[src/rtl/bram_ring_writer.sv]
// rtl/bram_ring_writer.sv - Port-A circular-buffer writer for the acquisition sample BRAM
module bram_ring_writer #(
    parameter int ADDR_WIDTH = 16,
    parameter int DATA_WIDTH = 64,
    parameter int DEPTH      = 8192,
    parameter int PTR_WIDTH  = 13
) (
    input  logic                    clk,
    input  logic                    rst_n,
    input  logic                    enable,
    input  logic                    ptr_clear,
    input  logic [PTR_WIDTH-1:0]    rd_ptr,
    input  logic                    s_valid,
    output logic                    s_ready,
    input  logic [DATA_WIDTH-1:0]   s_data,
    input  logic                    s_last,
    output logic                    bram_en,
    output logic [DATA_WIDTH/8-1:0] bram_we,
    output logic [ADDR_WIDTH-1:0]   bram_addr,
    output logic [DATA_WIDTH-1:0]   bram_din,
    output logic [PTR_WIDTH-1:0]    wr_ptr,
    output logic                    half_irq,
    output logic                    overflow,
    input  logic                    overflow_clr,
    output logic [31:0]             frame_count,
    output logic                    busy
);

    localparam int BE_WIDTH   = DATA_WIDTH / 8;
    localparam int BYTE_SHIFT = $clog2(BE_WIDTH);
    localparam int FULL_AW    = PTR_WIDTH + BYTE_SHIFT;
    localparam logic [PTR_WIDTH-1:0] HALF_IDX = PTR_WIDTH'(DEPTH / 2 - 1);
    localparam logic [PTR_WIDTH-1:0] LAST_IDX = PTR_WIDTH'(DEPTH - 1);

    typedef enum logic [1:0] {
        IDLE   = 2'd0,
        RUN    = 2'd1,
        FINISH = 2'd2
    } state_t;

    state_t                 state;
    state_t                 state_next;
    logic [PTR_WIDTH-1:0]   ip;
    logic [PTR_WIDTH-1:0]   ip_inc;
    logic                   frame_open;
    logic                   frame_open_next;
    logic                   active;
    logic                   full;
    logic                   accept;
    logic [PTR_WIDTH-1:0]   pend_idx;
    logic                   pend_last;
    logic [FULL_AW-1:0]     addr_full;

    // Ready depends only on registered state, the accept pointer and the PS read pointer.
    // One slot is always left empty so rd_ptr == ip can only ever mean "empty".
    assign ip_inc    = ip + PTR_WIDTH'(1);
    assign full      = (ip_inc == rd_ptr);
    assign active    = (state == RUN) || (state == FINISH);
    assign s_ready   = active && !full;
    assign accept    = s_valid && s_ready;
    assign busy      = (state != IDLE);
    assign addr_full = {ip, {BYTE_SHIFT{1'b0}}};

    // Frame-open tracking, looking through this cycle's accept so a stop request
    // in the same cycle as s_last goes straight to IDLE.
    always_comb begin
        frame_open_next = frame_open;
        if (accept) begin
            frame_open_next = !s_last;
        end
    end

    // Control state register.
    always_ff @(posedge clk or negedge rst_n) begin
        if (!rst_n) begin
            state <= IDLE;
        end else begin
            state <= state_next;
        end
    end

    // Next-state logic: a stop request lets an open frame drain to its s_last first.
    always_comb begin
        state_next = state;
        case (state)
            IDLE: begin
                if (enable) begin
                    state_next = RUN;
                end
            end
            RUN: begin
                if (!enable) begin
                    state_next = frame_open_next ? FINISH : IDLE;
                end
            end
            FINISH: begin
                if (accept && s_last) begin
                    state_next = IDLE;
                end
            end
            default: state_next = IDLE;
        endcase
    end

    // Accept side: launch the BRAM write and advance the internal pointer.
    always_ff @(posedge clk or negedge rst_n) begin
        if (!rst_n) begin
            ip         <= '0;
            frame_open <= 1'b0;
            bram_en    <= 1'b0;
            bram_we    <= '0;
            bram_addr  <= '0;
            bram_din   <= '0;
            pend_idx   <= '0;
            pend_last  <= 1'b0;
        end else begin
            frame_open <= frame_open_next;
            bram_en    <= accept;
            bram_we    <= accept ? {BE_WIDTH{1'b1}} : '0;
            if (accept) begin
                bram_addr <= ADDR_WIDTH'(addr_full);
                bram_din  <= s_data;
                pend_idx  <= ip;
                pend_last <= s_last;
                ip        <= ip_inc;
            end else if (state == IDLE && ptr_clear) begin
                ip <= '0;
            end
        end
    end

    // Commit side: the word lands in BRAM this edge, so publish progress and events.
    always_ff @(posedge clk or negedge rst_n) begin
        if (!rst_n) begin
            wr_ptr      <= '0;
            half_irq    <= 1'b0;
            frame_count <= '0;
        end else begin
            half_irq <= bram_en && ((pend_idx == HALF_IDX) || (pend_idx == LAST_IDX));
            if (bram_en && pend_last) begin
                frame_count <= frame_count + 32'd1;
            end
            if (state == IDLE && ptr_clear) begin
                wr_ptr <= '0;
            end else if (bram_en) begin
                wr_ptr <= pend_idx + PTR_WIDTH'(1);
            end
        end
    end

    // Sticky overflow flag; a new offer against a full buffer beats a clear.
    always_ff @(posedge clk or negedge rst_n) begin
        if (!rst_n) begin
            overflow <= 1'b0;
        end else if (s_valid && full && active) begin
            overflow <= 1'b1;
        end else if (overflow_clr) begin
            overflow <= 1'b0;
        end
    end

endmodule

[config.mk]
export PLATFORM = asap7
export DESIGN_NAME = bram_ring_writer
export DESIGN_NICKNAME = d
export VERILOG_FILES = /design/src/rtl/bram_ring_writer.sv
export SDC_FILE = /design/constraint.sdc
export NUM_CORES = 1
export LEC_CHECK = 0
export ABC_AREA = 1
export BUFFER_PORTS_ARGS = -buffer_cell BUFx2_ASAP7_75t_R
export CAP_MARGIN = 20
export CORE_AREA = 1 1 13.7 17
export CORNER = BC
export CTS_CLUSTER_SIZE = 14
export DETAILED_ROUTE_END_ITERATION = 10
export DIE_AREA = 0 0 14.7 18
export PLACE_DENSITY = 0.81
export SETUP_SLACK_MARGIN = 40.0
export SYNTH_ARGS = -nofsm -noshare
export SYNTH_HDL_FRONTEND = slang
export SYNTH_SLANG_ARGS = --single-unit
[constraint.sdc]
# times in ps, capacitances in fF
create_clock -name clk -period 365 [get_ports clk]
set_clock_uncertainty 15 [all_clocks]
set_input_delay 36.5 -clock clk [delete_from_list [all_inputs] [get_ports clk]]
set_output_delay 36.5 -clock clk [all_outputs]
set_load 10 [all_outputs]
=== Word-level counts from Yosys, hierarchy flattened ===
Index checks and enable logic that the tools add are counted.

* Output and inout port bits: 138
* Logic and storage cells: 54
* Flip-flop bits (word level): 150
* Input port bits: 84

* Add/subtract/negate cells: 3
* Muxes and demuxes: 13
* Equal/unequal tests: 8
* Reduce and logical (&&, ||, !) cells: 18

{| class="wikitable"
|+ Operator list
! cell !! number
|-
| 2-to-1 mux 13 bit || 4
|-
| adder 32 x 1 -> 32 bit, second input constant || 1
|-
| adder 13 x 1 -> 13 bit, second input constant || 2
|-
| == test 13 x 12 -> 1 bit, second input constant || 1
|-
| == test 13 bit || 1
|-
| == test 13 bit, second input constant || 1
|-
| logical AND 1 bit || 8
|-
| 2-to-1 mux 2 bit || 4
|-
| 2-to-1 mux 8 bit || 1
|-
| nonzero test 2 bit || 4
|-
| one-hot mux 2 bit (3 select lines) || 1
|-
| inequality test 2 bit, second input constant || 2
|-
| 2-to-1 mux 1 bit || 3
|-
| AND reduction 3 bit || 1
|-
| == test 2 x 1 -> 1 bit, second input constant || 1
|-
| == test 2 bit, second input constant || 1
|-
| logical NOT 1 bit || 2
|-
| logical NOT 2 bit || 1
|-
| logical OR 1 bit || 2
|-
| inequality test 2 x 1 -> 1 bit, second input constant || 1
|}

=== Logic depth before layout (Yosys ltp) ===
Gate-level depths: netlist (run 1).

* Depth after elaboration: 9
* Depth in mapped cells: 16
* Mapped depth without buffers: 14

=== Worst setup path before layout (run 1) ===
No wires, ideal clock.

* Kind: reg-to-reg
* Start: register ip[1]
* End: register bram_din[1]
* Required time: 344.8 ps
* Clock period less this slack: 322.2 ps
* Arrival: 301.9 ps
* Buffers on the path: 2
* Setup time: 5.2 ps
* Cell stages (with the launch flop): 14
* Path slack: 42.8 ps
* Cell sequence: DFFASRHQNx1 > NOR2x2 > NAND2x2 > NOR2x2 > NAND2x2 > XOR2x2 > XNOR2x2 > NAND2x1 > NOR2x1 > AOI21x1 > BUFx6f > BUFx4f > NOR2x1 > AO21x2

* Word-level cells in the longest chain between the ends: 5

{| class="wikitable"
|+ Ends and longest elaborated chain
! element !! line !! text
|-
| start, declared || 43 || <nowiki>logic [PTR_WIDTH-1:0] ip;</nowiki>
|-
| start signal, assigned || 125 || <nowiki>ip <= ip_inc;</nowiki>
|-
| adder 13 x 1 -> 13 bit || 56 || <nowiki>assign ip_inc = ip + PTR_WIDTH'(1);</nowiki>
|-
| == test 13 bit || 57 || <nowiki>assign full = (ip_inc == rd_ptr);</nowiki>
|-
| logical NOT 1 bit || 59 || <nowiki>assign s_ready = active && !full;</nowiki>
|-
| logical AND 1 bit || 59 ||
|-
| logical AND 1 bit || 60 || <nowiki>assign accept = s_valid && s_ready;</nowiki>
|-
| end signal, assigned || 122 || <nowiki>bram_din <= s_data;</nowiki>
|-
| end, declared || 20 || <nowiki>output logic [DATA_WIDTH-1:0] bram_din,</nowiki>
|}

Every way passes these cells.
A chain may end at the register's enable or synchronous reset.

=== Worst setup path in the final report (run 1) ===
* Start: register ip[2]
* End: output port s_ready

* Word-level cells in the longest chain between the ends: 4

{| class="wikitable"
|+ Ends and longest elaborated chain
! element !! line !! text
|-
| adder 13 x 1 -> 13 bit || 56 ||
|-
| == test 13 bit || 57 ||
|-
| logical NOT 1 bit || 59 ||
|-
| logical AND 1 bit || 59 ||
|-
| end, declared || 14 || <nowiki>output logic s_ready,</nowiki>
|}

Every way passes these cells.

==> results of run 1 <==
[cell families after synthesis]
| group | after synthesis |
|---|---|
| DFF | 142 |
| xor gates and xnor gates | 45 |
| other | 2 |
| AOI/OAI and AO/OA | 140 |
| and+or+nand+nor | 212 |
| buffers and inverters | 213 |
[power breakdown]
part	switching, mW	total, mW	internal, mW
logic	1.11	1.84	0.725
registers	0.173	0.868	0.695
clock network	0.268	0.573	0.305
[synth_stat cells, drive strengths merged (10+ instances only)]
master	number	area, um2
DFFASRHQN	142	53.8
AND3	18	1.57
OAI21	14	1.63
AND2	15	1.31
XOR2	39	6.25
NAND3	10	1.60
INV	172	7.52
OAI22	14	2.04
AO21	85	7.49
BUF	41	3.25
NAND2	48	4.32
NOR2	115	10.2
[sequential cells by signal (all words and copies together), names as in the netlist]
| signal | cells |
|---|---|
| pend_idx | 13 |
| bram_din | 64 |
| ip | 13 |
| state | 2 |
| bram_we | 1 |
| pend_last | 1 |
| frame_open | 1 |
| frame_count | 32 |
| half_irq | 1 |
| overflow | 1 |
| wr_ptr | 13 |
[layer usage]
| layer | up-vias | wire, um | share of wire, % | global-route usage [%] |
|---|---|---|---|---|
| M5 | 0 | 220 | 6.9 | 5.37 |
| M4 | 215 | 349 | 11 | 3.35 |
| M1 | 3356 | - | - | - |
| M6 | 0 | 0 | 0 | 0 |
| M3 | 826 | 1770 | 56 | 27.2 |
| M2 | 4872 | 830 | 26 | 22.8 |
| M7 | - | 0 | 0 | 0 |
[repair_timing]
action	in CTS	in global routing
hold endpoints to repair	107	2
pin swaps	9	25
hold buffers	206	1
gates cloned	0	18
resized for setup	4	116
endpoints found under the setup margin	92	72
setup buffers	13	25
[tightest hold or removal path: stages]
cell                 delay [ps]
BUFx2_ASAP7_75t_R            11
BUFx2_ASAP7_75t_R            12
OA21x2_ASAP7_75t_R           12
OAI21x1_ASAP7_75t_R          11
OAI22x1_ASAP7_75t_R           8
[layout by cell type, fill, tap and decap left out, drive strengths merged, types with 6 or more instances in the layout]
cell and n:
DFFASRHQN 142, NAND2 48, AND2 15, AO21 85
NOR2 115, OAI22 14, OA21 7, NAND3 10
BUF 515, TIEHI 142, AOI21 9, XOR2 39
XNOR2 6, INV 184, AND3 18, OAI21 14
AO32 9
[final cells by class]
| type | instances | area (um2) |
|---|---|---|
| inverter | 172 | 7.54 |
| clock inverter | 13 | 1.46 |
| sequential | 142 | 53.8 |
| multi-input combinational | 397 | 43.6 |
| timing repair buffer | 496 | 42.7 |
| tap | 116 | 3.38 |
| tie | 145 | 6.34 |
| clock buffer | 19 | 3.67 |
| fill | 767 | 35.4 |
[path summary, 6_finish.rpt]
| kind | endpoint | startpoint | depth (start not counted) | slack [ps] |
|---|---|---|---|---|
| min in group asynchronous | bram_din[61] | rst_n | 5 | 6 |
| setup reg to reg | bram_din[8] | ip[2] | 16 | 18 |
| setup / recovery | s_ready | ip[2] | 11 | 10 |
| max in group asynchronous | half_irq | rst_n | 6 | 247 |
| hold reg to reg | wr_ptr[11] | wr_ptr[11] | 1 | 25 |
| hold / removal | ip[1] | s_valid | 5 | 3 |
==> summary by stage, run 1 <==
Status
The run finished with clean final reports.

Detailed routing
The final routed DRC violation total is 0. After detailed routing, the average wire length per cell comes to 2.11 um. The detailed router's first-iteration violation count is 220.

Dividing the detail-routed via count by the number of cells gives 6.18. The overall routed net length is 3170 um. The via total after detailed routing is 9269. In this run the remaining antenna-violating nets after routing total 0.

The count of TritonRoute iterations in the first routing pass is 4.

Final layout
The antenna diode count is 0. The count of placed standard cells in the final layout, fillers left out is 1500. The layout-stage area growth over the synthesis result is 53.4%.

The total non-filler cell area in the finished layout is 163 um2. Of the cells placed in the final design, the portion with a size suffix greater than 1 is 46.4%. The utilization after layout is 82.1%.

The final net count is 1455.

Placed design
The placed instances occupy a cell area of 131 um2. The HPWL after detailed placement is 1690 um. The number of port buffers is 218. OpenSTA, run right after detailed placement, puts the worst setup slack at 18.6 ps. Routability-driven placement finished with a final weighted congestion of 0.570. The count of placed standard cells including taps is 1205.

Power and ir drop
In this run the static leakage power is 86.6 nW. Summing internal, switching and leakage power gives 3.28 mW. The largest vdd supply drop is 8.99 mV.

Dividing total power by cell area gives a power density of 20200 nW/um2.

Synthesis
The synthesized netlist devotes 13.4% of its cell area to compound gates. Summing the areas of all fa, ha and maj instances in the mapped netlist gives 0% of the synthesized area. The warning count from the yosys run is 1. The post-synthesis share of cell area spent on and, or, nand and nor gates is 18.7%. The main combinational cell family by area after synthesis is simple AND/OR/NAND/NOR gates. The share of the synthesized netlist area taken by xor and xnor gates is 6.81%.

The share of synthesized flip-flops with an asynchronous set or reset is 100%. Synthesis produced a netlist whose cell count is 754. The most used flip-flop cell after synthesis is DFFASRHQNx1_ASAP7_75t_R. The number of different library cells used by synthesis comes to 27.

The mapped netlist covers 106 um2. Synthesis inferred 142 register bits. The sequential area share after synthesis is 50.8%. The mean area per synthesized cell is 0.140 um2.

STA
At the pin with the least slew margin, the transition time is 100 ps. The sum of negative setup slack is 0 ps. The relative max-transition margin is 68.7%. The final number of setup-violating endpoints is 0.

The worst path uses 97.3% of the clock period. The least setup slack across all paths after layout is 9.80 ps. Subtracting the final worst setup slack from the clock period gives 355 ps. The number of slew-limit violations in the final report is 0. The total count of hold-check failures in the final report is 0.

The hold slack is 3.31 ps. The peak clock frequency supported by timing is 2820 MHz. Setup repair after global routing could not meet its margin everywhere.

Clock network
The buffer levels on the longest clock path is 2. The cell chosen for the clock root is BUFx4_ASAP7_75t_R. Buffers inserted during clock tree synthesis total 17. The total number of H-tree levels is 4. The clock transition at the register clock pins on the worst setup and hold paths after CTS is 12 ps. The total clock sinks is 142. TritonCTS built the clock tree. At the later pin of the worst-skew pair, clock insertion delay measures 63 ps.

Setup path
The category of the worst setup path capture point is a primary output. The biggest fanout along the worst timing path is 4. STA classifies the critical path startpoint as a register. The cell family contributing the most delay on the critical path is simple AND/OR/NAND/NOR gates. The data arrival time of the worst path is 304 ps. The library cell contributing the largest single delay on the critical path is DFFASRHQNx1_ASAP7_75t_R. The data required time at the worst endpoint is 314 ps. The worst setup path category is register to primary output. For this run, the slowest stage of the critical path takes 52 ps. The number of buffers and inverters on the critical path is 1. Traced cell by cell, the critical path runs through NOR2x2, NAND2x2, NOR2x2, NAND2x2, XOR2x2, XNOR2x2, NAND2x1, NOR2x1, NAND2x1, OA21x2, BUFx6f.

GRT
The first global-routing pass estimated 4060 um of wire. For this run the aggregate overflow at the end of global routing stands at 0. The global router's overall resource usage is 12.0%. The via count of the first global-routing pass is 8437. The maximum number of pins on one net before global-route repair is 79.

Die
The die boundary width is 14.7 um. The floorplan step set the die height to 18 um. The core region is 198 um2.

The area of the die is 265 um2. Row generation in the floorplan step produced 58 rows. 222 I/O pins were placed. The initial standard-cell utilization of the core is 53.5%.

Hold path
The type of the worst min-delay path is input port to register.

Job
Max-cap violations in this run came to 0.
Note: power is estimated with default switching activity, not from simulation.
==> run 2, diff against run 1 <==
--- a/config.mk
+++ b/config.mk
@@ -13,7 +13,7 @@
 export CTS_CLUSTER_SIZE = 14
 export DETAILED_ROUTE_END_ITERATION = 10
 export DIE_AREA = 0 0 14.7 18
-export PLACE_DENSITY = 0.81
+export PLACE_DENSITY = 0.85
 export SETUP_SLACK_MARGIN = 40.0
 export SYNTH_ARGS = -nofsm -noshare
 export SYNTH_HDL_FRONTEND = slang
==> summary by stage, run 2 (same netlist as run 1, synthesis figures left out) <==
GRT
The wire length of the first global-routing pass is 4060 um (about the same). The maximum number of pins on one net before global-route repair is 68 (was 79). The global router's overall resource usage came to 12.1% (was 12.0%). The via count of the first global-routing pass is 8449 (was 8437).

The total congestion overflow is 0 (unchanged).

Final layout
Regs by FF count: bram_din x64, frame_count x32 (unchanged). The largest register by flop count is bram_din (unchanged). The layout-stage area growth over the synthesis result is 50.0% (was 53.4%).

The number of flip-flops in the largest register is 64 (unchanged). Commonest cells after routing, fill and taps aside: BUFx2_ASAP7_75t_R, INVx1_ASAP7_75t_R, DFFASRHQNx1_ASAP7_75t_R, TIEHIx1_ASAP7_75t_R, NOR2x1_ASAP7_75t_R (was BUFx2_ASAP7_75t_R, INVx1_ASAP7_75t_R, DFFASRHQNx1_ASAP7_75t_R, TIEHIx1_ASAP7_75t_R, AO21x1_ASAP7_75t_R). The fraction of final layout cells sized beyond drive strength 1 is 45.0% (was 46.4%).

The antenna diode count is 0 (unchanged). The most common library cell in the layout ignoring fill and taps is BUFx2_ASAP7_75t_R (unchanged). The filler cell count in the final layout is 741 (was 767). The final net count is 1448 (was 1455).

Setup path
The biggest fanout along the worst timing path is 5 (was 4). The source of the worst register-to-register timing path was ip[0] (was ip[2]). The worst setup path category is register to primary output (unchanged). The data required time at the worst endpoint was 314 ps (about the same). The launching element of the worst setup path is ip[0] (was ip[2]). The element type at the critical path start is a register (unchanged).

The category of the worst setup path capture point is a primary output (unchanged). The data arrival time of the worst path came to 302 ps (was 304 ps).

Die
The number of primary I/O pins is 222 (unchanged). The initial standard-cell utilization of the core is 53.5% (unchanged). The die boundary width is 14.7 um (unchanged). The core area came to 198 um2 (unchanged). The area of the die is 265 um2 (unchanged). The number of core rows came to 58 (unchanged). The die height is 18 um (unchanged).

STA
The share of the clock period used by the worst path after layout is 96.9% (was 97.3%). The number of slew-limit violations in the final report came to 0 (unchanged). The relative max-transition margin is 55.5% (was 68.7%). The sum of negative setup slack is 0 ps (unchanged). The hold slack is 3.25 ps (was 3.31 ps). The total count of hold-check failures in the final report was 0 (unchanged). The final number of setup-violating endpoints is 0 (unchanged). RSZ-0062 raised after global routing: true (unchanged). The minimum clock period is 354 ps (was 355 ps). The peak clock frequency supported by timing is 2830 MHz (was 2820 MHz). The transition time at the pin with the least slew margin came to 142 ps (was 100 ps). The least setup slack across all paths after layout is 11.2 ps (was 9.80 ps).

Placed design
The number of port buffers came to 218 (unchanged). The post-place setup slack is 13.6 ps (was 18.6 ps). The global placer's final weighted congestion is 0.562 (was 0.570). The half-perimeter wire length after detailed placement was 1690 um (about the same).

Detailed routing
The overall routed net length is 3000 um (was 3170 um). The final routed DRC violation total was 0 (unchanged). The count of TritonRoute iterations in the first routing pass came to 4 (unchanged).

The highest metal layer with signal wires is M7 (was M5). The mean number of vias per cell came to 6.16 (was 6.18). The detailed router's first-iteration violation count was 219 (was 220). The via total after detailed routing was 9201 (was 9269). The remaining number of nets flagged by the antenna check after routing is 0 (unchanged). The routed length on M3 is 1620 um (was 1770 um). The wire length the detailed router placed on M2 is 819 um (was 830 um).

The detailed-route wire length per cell is 2.01 um (was 2.11 um). The wire length on M4 is 353 um (was 349 um).

Job
The max-cap check violation count is 0 (unchanged).

Power and ir drop
The switching power is 1.47 mW (was 1.56 mW). The relative contribution of the clock network to total power came to 18.9% (was 17.5%). The internal power component is 1.63 mW (was 1.72 mW).

The sequential power share is 27.3% (was 26.4%). The total power after layout is 3.10 mW (was 3.28 mW). The cell area power density is 19500 nW/um2 (was 20200 nW/um2). The combinational fraction of design power is 53.9% (was 56.1%).

The switching power share of the total is 47.4% (about the same). The leakage dissipation was 83.0 nW (was 86.6 nW). The largest vdd supply drop is 7.91 mV (was 8.99 mV).

Clock network
The insertion delay of the later-clocked pin in the worst-skew pair is 62 ps (was 63 ps). The total number of H-tree levels is 4 (unchanged). The buffer levels on the longest clock path is 2 (unchanged).

The clock transition at the register clock pins on the worst setup and hold paths after CTS came to 13 ps (was 12 ps). The cell chosen for the clock root was BUFx4_ASAP7_75t_R (unchanged). The number of buffers inserted during clock tree synthesis is 17 (unchanged).

The TritonCTS clock tree is done (unchanged). The total clock sinks is 142 (unchanged).

Hold path
The startpoint of the tightest hold check path is enable (was s_valid). The type of the worst min-delay path is input port to register (unchanged).

Status
Status: complete, no violations (unchanged).
-- run 2: changes by cell type in the layout (fill, tap and decap cells not counted), sizes merged --
| cell | delta |
|---|---|
| BUF | -5 |
| CKINVDC | -1 |
| INV | -1 |
-- run 2: power groups by stage --
stage / Combinational, mW / Clock (mW) / Sequential (mW)
6_report: 1.67 / 0.585 / 0.846
5_1_grt: 1.71 / 0.604 / 0.852
4_1_cts: 1.48 / 0.585 / 0.823
3_5_place_dp: 1.39 / 0 / 0.833
3_3_place_gp: 1.38 / 0 / 0.831
2_1_floorplan: 1.14 / 0 / 0.818
-- run 2: through the flow --
step / std cells / util, % / area (um2)
6_report: 1493 / 80.3 / 159
5_1_grt: 1493 / 80.3 / 159
4_1_cts: 1452 / 76.4 / 151
3_5_place_dp: 1204 / 65.5 / 130
3_3_place_gp: 1204 / 65.5 / 130
2_1_floorplan: 897 / - / 112
-- run 2: layer usage --
layer | track usage [%] | vias up
M7 | 0 | -
M6 | 0 | 2
M5 | 4.93 | 6
M4 | 3.76 | 194
M3 | 27.5 | 815
M2 | 22.9 | 4842
M1 | - | 3342
-- run 2: worst paths after layout --
path,end,slack [ps],cells past startpoint
max,s_ready,11,13
min,state[1],3,6
max reg2reg,bram_din[25],31,19
min reg2reg,wr_ptr[11],25,1
max in group asynchronous,ip[11],278,4
min in group asynchronous,bram_din[2],7,4
-- run 2: timing repair --
item / 4_1_cts / 5_1_grt
cloned: 0 / 12
hold buffers: 205 / 1
resized for setup: 6 / 90
endpoints found under the setup margin: 82 / 70
endpoints found under the hold margin: 107 / 1
setup buffers: 11 / 28
pin swaps: 12 / 34
-- run 2: cell type report --
type | count | area (um2) | share of cell area (%)
Clock inverter | 11 | 0.948 | 0.596
Tap cell | 116 | 3.38 | 2.13
Timing Repair Buffer | 489 | 40.0 | 25.2
Sequential cell | 142 | 53.8 | 33.9
Multi-Input combinational cell | 397 | 42.7 | 26.9
Tie cell | 145 | 6.34 | 3.99
Inverter | 172 | 7.54 | 4.74
Clock buffer | 21 | 4.14 | 2.61
-- run 2: critical path: stages (launching register included) --
cell	delay, ps
DFFASRHQNx1_ASAP7_75t_R	50
NOR2x2_ASAP7_75t_R	16
NAND2x2_ASAP7_75t_R	16
NOR2x2_ASAP7_75t_R	16
BUFx3_ASAP7_75t_R	18
NAND2x2_ASAP7_75t_R	11
NAND3x1_ASAP7_75t_R	10
NAND2x1_ASAP7_75t_R	10
NOR2x1_ASAP7_75t_R	13
NAND2x1_ASAP7_75t_R	13
NOR2x1_ASAP7_75t_R	13
NAND2x1_ASAP7_75t_R	14
OA21x2_ASAP7_75t_R	19
BUFx6f_ASAP7_75t_R	16
==> run 3, diff against run 2 <==
--- a/config.mk
+++ b/config.mk
@@ -8,13 +8,15 @@
 export ABC_AREA = 1
 export BUFFER_PORTS_ARGS = -buffer_cell BUFx2_ASAP7_75t_R
 export CAP_MARGIN = 20
-export CORE_AREA = 1 1 13.7 17
+export CELL_PAD_IN_SITES_DETAIL_PLACEMENT = 1
+export CELL_PAD_IN_SITES_GLOBAL_PLACEMENT = 2
+export CORE_AREA = 1 1 16.7 20.8
 export CORNER = BC
 export CTS_CLUSTER_SIZE = 14
 export DETAILED_ROUTE_END_ITERATION = 10
-export DIE_AREA = 0 0 14.7 18
-export PLACE_DENSITY = 0.85
-export SETUP_SLACK_MARGIN = 40.0
+export DIE_AREA = 0 0 17.7 21.8
+export PLACE_DENSITY = 0.86
+export SETUP_SLACK_MARGIN = 10.0
 export SYNTH_ARGS = -nofsm -noshare
 export SYNTH_HDL_FRONTEND = slang
 export SYNTH_SLANG_ARGS = --single-unit
==> summary by stage, run 3 (same netlist as run 1, synthesis figures left out) <==
Setup path
The data arrival time of the worst path was 302 ps (about the same). The category of the worst setup path capture point is a primary output (unchanged). Ordered cell list for the critical path: NOR2x2, NAND2x2, NOR2x2, XOR2x2, XOR2x2, NOR2x1, NAND2x1, NOR2x1, NAND2x1, OA21x2, BUFx6f (was NOR2x2, NAND2x2, NOR2x2, BUFx3, NAND2x2, NAND3x1, NAND2x1, NOR2x1, NAND2x1, NOR2x1, NAND2x1, OA21x2, BUFx6f). The maximum single-stage delay on the critical path is 49 ps (was 50 ps). The worst reg2reg path endpoint is bram_din[55] (was bram_din[25]). The library cell contributing the largest single delay on the critical path is DFFASRHQNx1_ASAP7_75t_R (unchanged). The cell class contributing the biggest share of worst-path delay was simple AND/OR/NAND/NOR gates (unchanged).

The source of the worst register-to-register timing path is ip[1] (was ip[0]). The reg2reg setup slack is 26 ps (was 31 ps). The worst setup path category is register to primary output (unchanged). The data required time at the worst endpoint is 314 ps (about the same). The number of buffers and inverters on the critical path is 1 (was 2).

The biggest fanout along the worst timing path is 4 (was 5). The element type at the critical path start was a register (unchanged). The path depth of the worst reg2reg path is 16 (was 19).

Placed design
The count of placed standard cells including taps is 1238 (was 1204). The area of placed instances was 131 um2 (was 130 um2). The number of port buffers is 218 (unchanged). The global placer's final weighted congestion is 0.554 (was 0.562). The half-perimeter wire length after detailed placement is 1920 um (was 1690 um).

Final layout
The total non-filler cell area in the finished layout is 154 um2 (was 159 um2). The largest register by flop count is bram_din (unchanged). The fraction of final layout cells sized beyond drive strength 1 is 42.4% (was 45.0%). The filler cell count in the final layout came to 2242 (was 741). The most common library cell in the layout ignoring fill and taps is BUFx2_ASAP7_75t_R (unchanged). The footprint of the flip-flops and latches was 53.8 um2 (unchanged). The antenna diode count came to 0 (unchanged). Regs by FF count: bram_din x64, frame_count x32 (unchanged). The number of flip-flops in the largest register was 64 (unchanged). The multi-input logic area came to 41.4 um2 (was 42.7 um2).

Commonest cells after routing, fill and taps aside: BUFx2_ASAP7_75t_R, INVx1_ASAP7_75t_R, DFFASRHQNx1_ASAP7_75t_R, TIEHIx1_ASAP7_75t_R, NOR2x1_ASAP7_75t_R (unchanged). The layout-stage area growth over the synthesis result is 44.9% (was 50.0%). The final net count came to 1424 (was 1448). The count of placed standard cells in the final layout, fillers left out is 1499 (was 1493).

Die
The core area is 309 um2 (was 198 um2). The number of primary I/O pins was 222 (unchanged). The area of the die is 386 um2 (was 265 um2).

The die boundary width is 17.7 um (was 14.7 um). The initial standard-cell utilization of the core is 34.3% (was 53.5%). The die height came to 21.8 um (was 18 um).

The number of core rows was 73 (was 58).

STA
The minimum clock period is 354 ps (about the same). The total count of hold-check failures in the final report is 0 (unchanged). The peak clock frequency supported by timing is 2830 MHz (about the same). The number of slew-limit violations in the final report is 0 (unchanged).

The transition time at the pin with the least slew margin is 137 ps (was 142 ps). The final number of setup-violating endpoints is 0 (unchanged). The relative max-transition margin is 57.3% (was 55.5%). The hold slack is 6.03 ps (was 3.25 ps).

RSZ-0062 raised after global routing: true (unchanged). The share of the clock period used by the worst path after layout came to 96.9% (about the same).

GRT
The total congestion overflow came to 0 (unchanged). The wire length of the first global-routing pass is 4420 um (was 4060 um). The via count of the first global-routing pass came to 8585 (was 8449). The maximum number of pins on one net before global-route repair came to 48 (was 68).

The global router's overall resource usage is 9.00% (was 12.1%).

Clock network
The clock transition at the register clock pins on the worst setup and hold paths after CTS is 12 ps (was 13 ps). The total number of H-tree levels was 4 (unchanged). The number of buffers inserted during clock tree synthesis is 17 (unchanged). The TritonCTS clock tree is done (unchanged). The total clock sinks was 142 (unchanged). The insertion delay of the later-clocked pin in the worst-skew pair is 63 ps (was 62 ps). The buffer levels on the longest clock path is 2 (unchanged). The cell chosen for the clock root is BUFx4_ASAP7_75t_R (unchanged).

Hold path
The type of the worst min-delay path is input port to register (unchanged). The worst-case hold path end point was frame_open (was state[1]). The startpoint of the tightest hold check path is s_last (was enable). The number of instances on the worst hold path came to 6 (unchanged).

Job
The max-cap check violation count was 0 (unchanged).

Detailed routing
The overall routed net length is 2810 um (was 3000 um). The detailed-route wire length per cell is 1.88 um (was 2.01 um). The via total after detailed routing is 8375 (was 9201). The count of TritonRoute iterations in the first routing pass was 4 (unchanged). The detailed router's first-iteration violation count is 133 (was 219). The remaining number of nets flagged by the antenna check after routing is 0 (unchanged).

The final routed DRC violation total came to 0 (unchanged). The mean number of vias per cell was 5.59 (was 6.16).

Status
Status: complete, no violations (unchanged).

Power and ir drop
The cell area power density was 20000 nW/um2 (was 19500 nW/um2). The leakage dissipation is 75.7 nW (was 83.0 nW). The total power after layout is 3.06 mW (was 3.10 mW). The largest vdd supply drop is 8.63 mV (was 7.91 mV).
run 3: cell count changes in the layout (fill, tap and decap cells not counted), sizes merged:
cell  delta
BUF     -20
INV      -4
run 3: stage by stage:
step / utilization, % / TNS [ps] / worst slack, ps
final: 49.7 / 0 / 11.2
after detailed placement: 42.4 / 0 / 21.9
after global routing: 49.7 / -1.37 / -1.37
after CTS: 49.5 / 0 / 2.45
after global placement: 42.4 / 0 / 26.2
after floorplan: - / 0 / 42.8
run 3: metal layers:
metal	wire length (um)	vias to the layer above	part of all wire, %	track usage (%)
M3	1550	368	55	20.8
M2	960	4559	34	17.0
M6	0	0	0	0
M1	-	3295	-	-
M5	137	0	4.9	3.41
M7	0	-	0	0
M4	161	153	5.7	2.38
run 3: power by group:
| group | leakage, nW | internal [mW] | switching (mW) |
|---|---|---|---|
| clock | 4.86 | 0.368 | 0.241 |
| combinational | 55.6 | 0.582 | 1.04 |
| sequential | 15.3 | 0.695 | 0.135 |
| total | 75.7 | 1.65 | 1.42 |
run 3: worst max-delay path by stage:
stage | endpoint | startpoint | slack [ps] | depth (start not counted)
5_1_grt | s_ready | ip[0] | -1 | 11
3_5_place_dp | bram_din[44] | ip[1] | 22 | 13
4_1_cts | s_ready | ip[2] | 2 | 11
6_report | s_ready | ip[1] | 11 | 11
2_1_floorplan | bram_din[1] | ip[1] | 43 | 13
3_3_place_gp | bram_din[4] | ip[1] | 26 | 12
run 3: area by class of cell:
cell class / count / share of cell area (%)
Clock buffer: 25 / 3.09
Clock inverter: 7 / 0.380
Inverter: 172 / 4.90
Multi-Input combinational cell: 397 / 27.0
Sequential cell: 142 / 35.1
Tap cell: 146 / 2.77
Tie cell: 145 / 4.13
Timing Repair Buffer: 465 / 22.7
run 3: worst min-delay path, cell delays in order:
cell	delay [ps]
BUFx2_ASAP7_75t_R	10
BUFx2_ASAP7_75t_R	12
BUFx2_ASAP7_75t_R	12
NAND2x1_ASAP7_75t_R	8
NAND2x1_ASAP7_75t_R	11
INVx1_ASAP7_75t_R	6
run 3: what timing repair did:
item                                    in CTS  in global routing
cloned                                       0                  0
endpoints found under the hold margin      120                  0
pin swaps                                   10                 10
endpoints found under the setup margin       1                  1
resized for setup                            4                  1
hold buffers                               209                  0
setup buffers                               12                  8
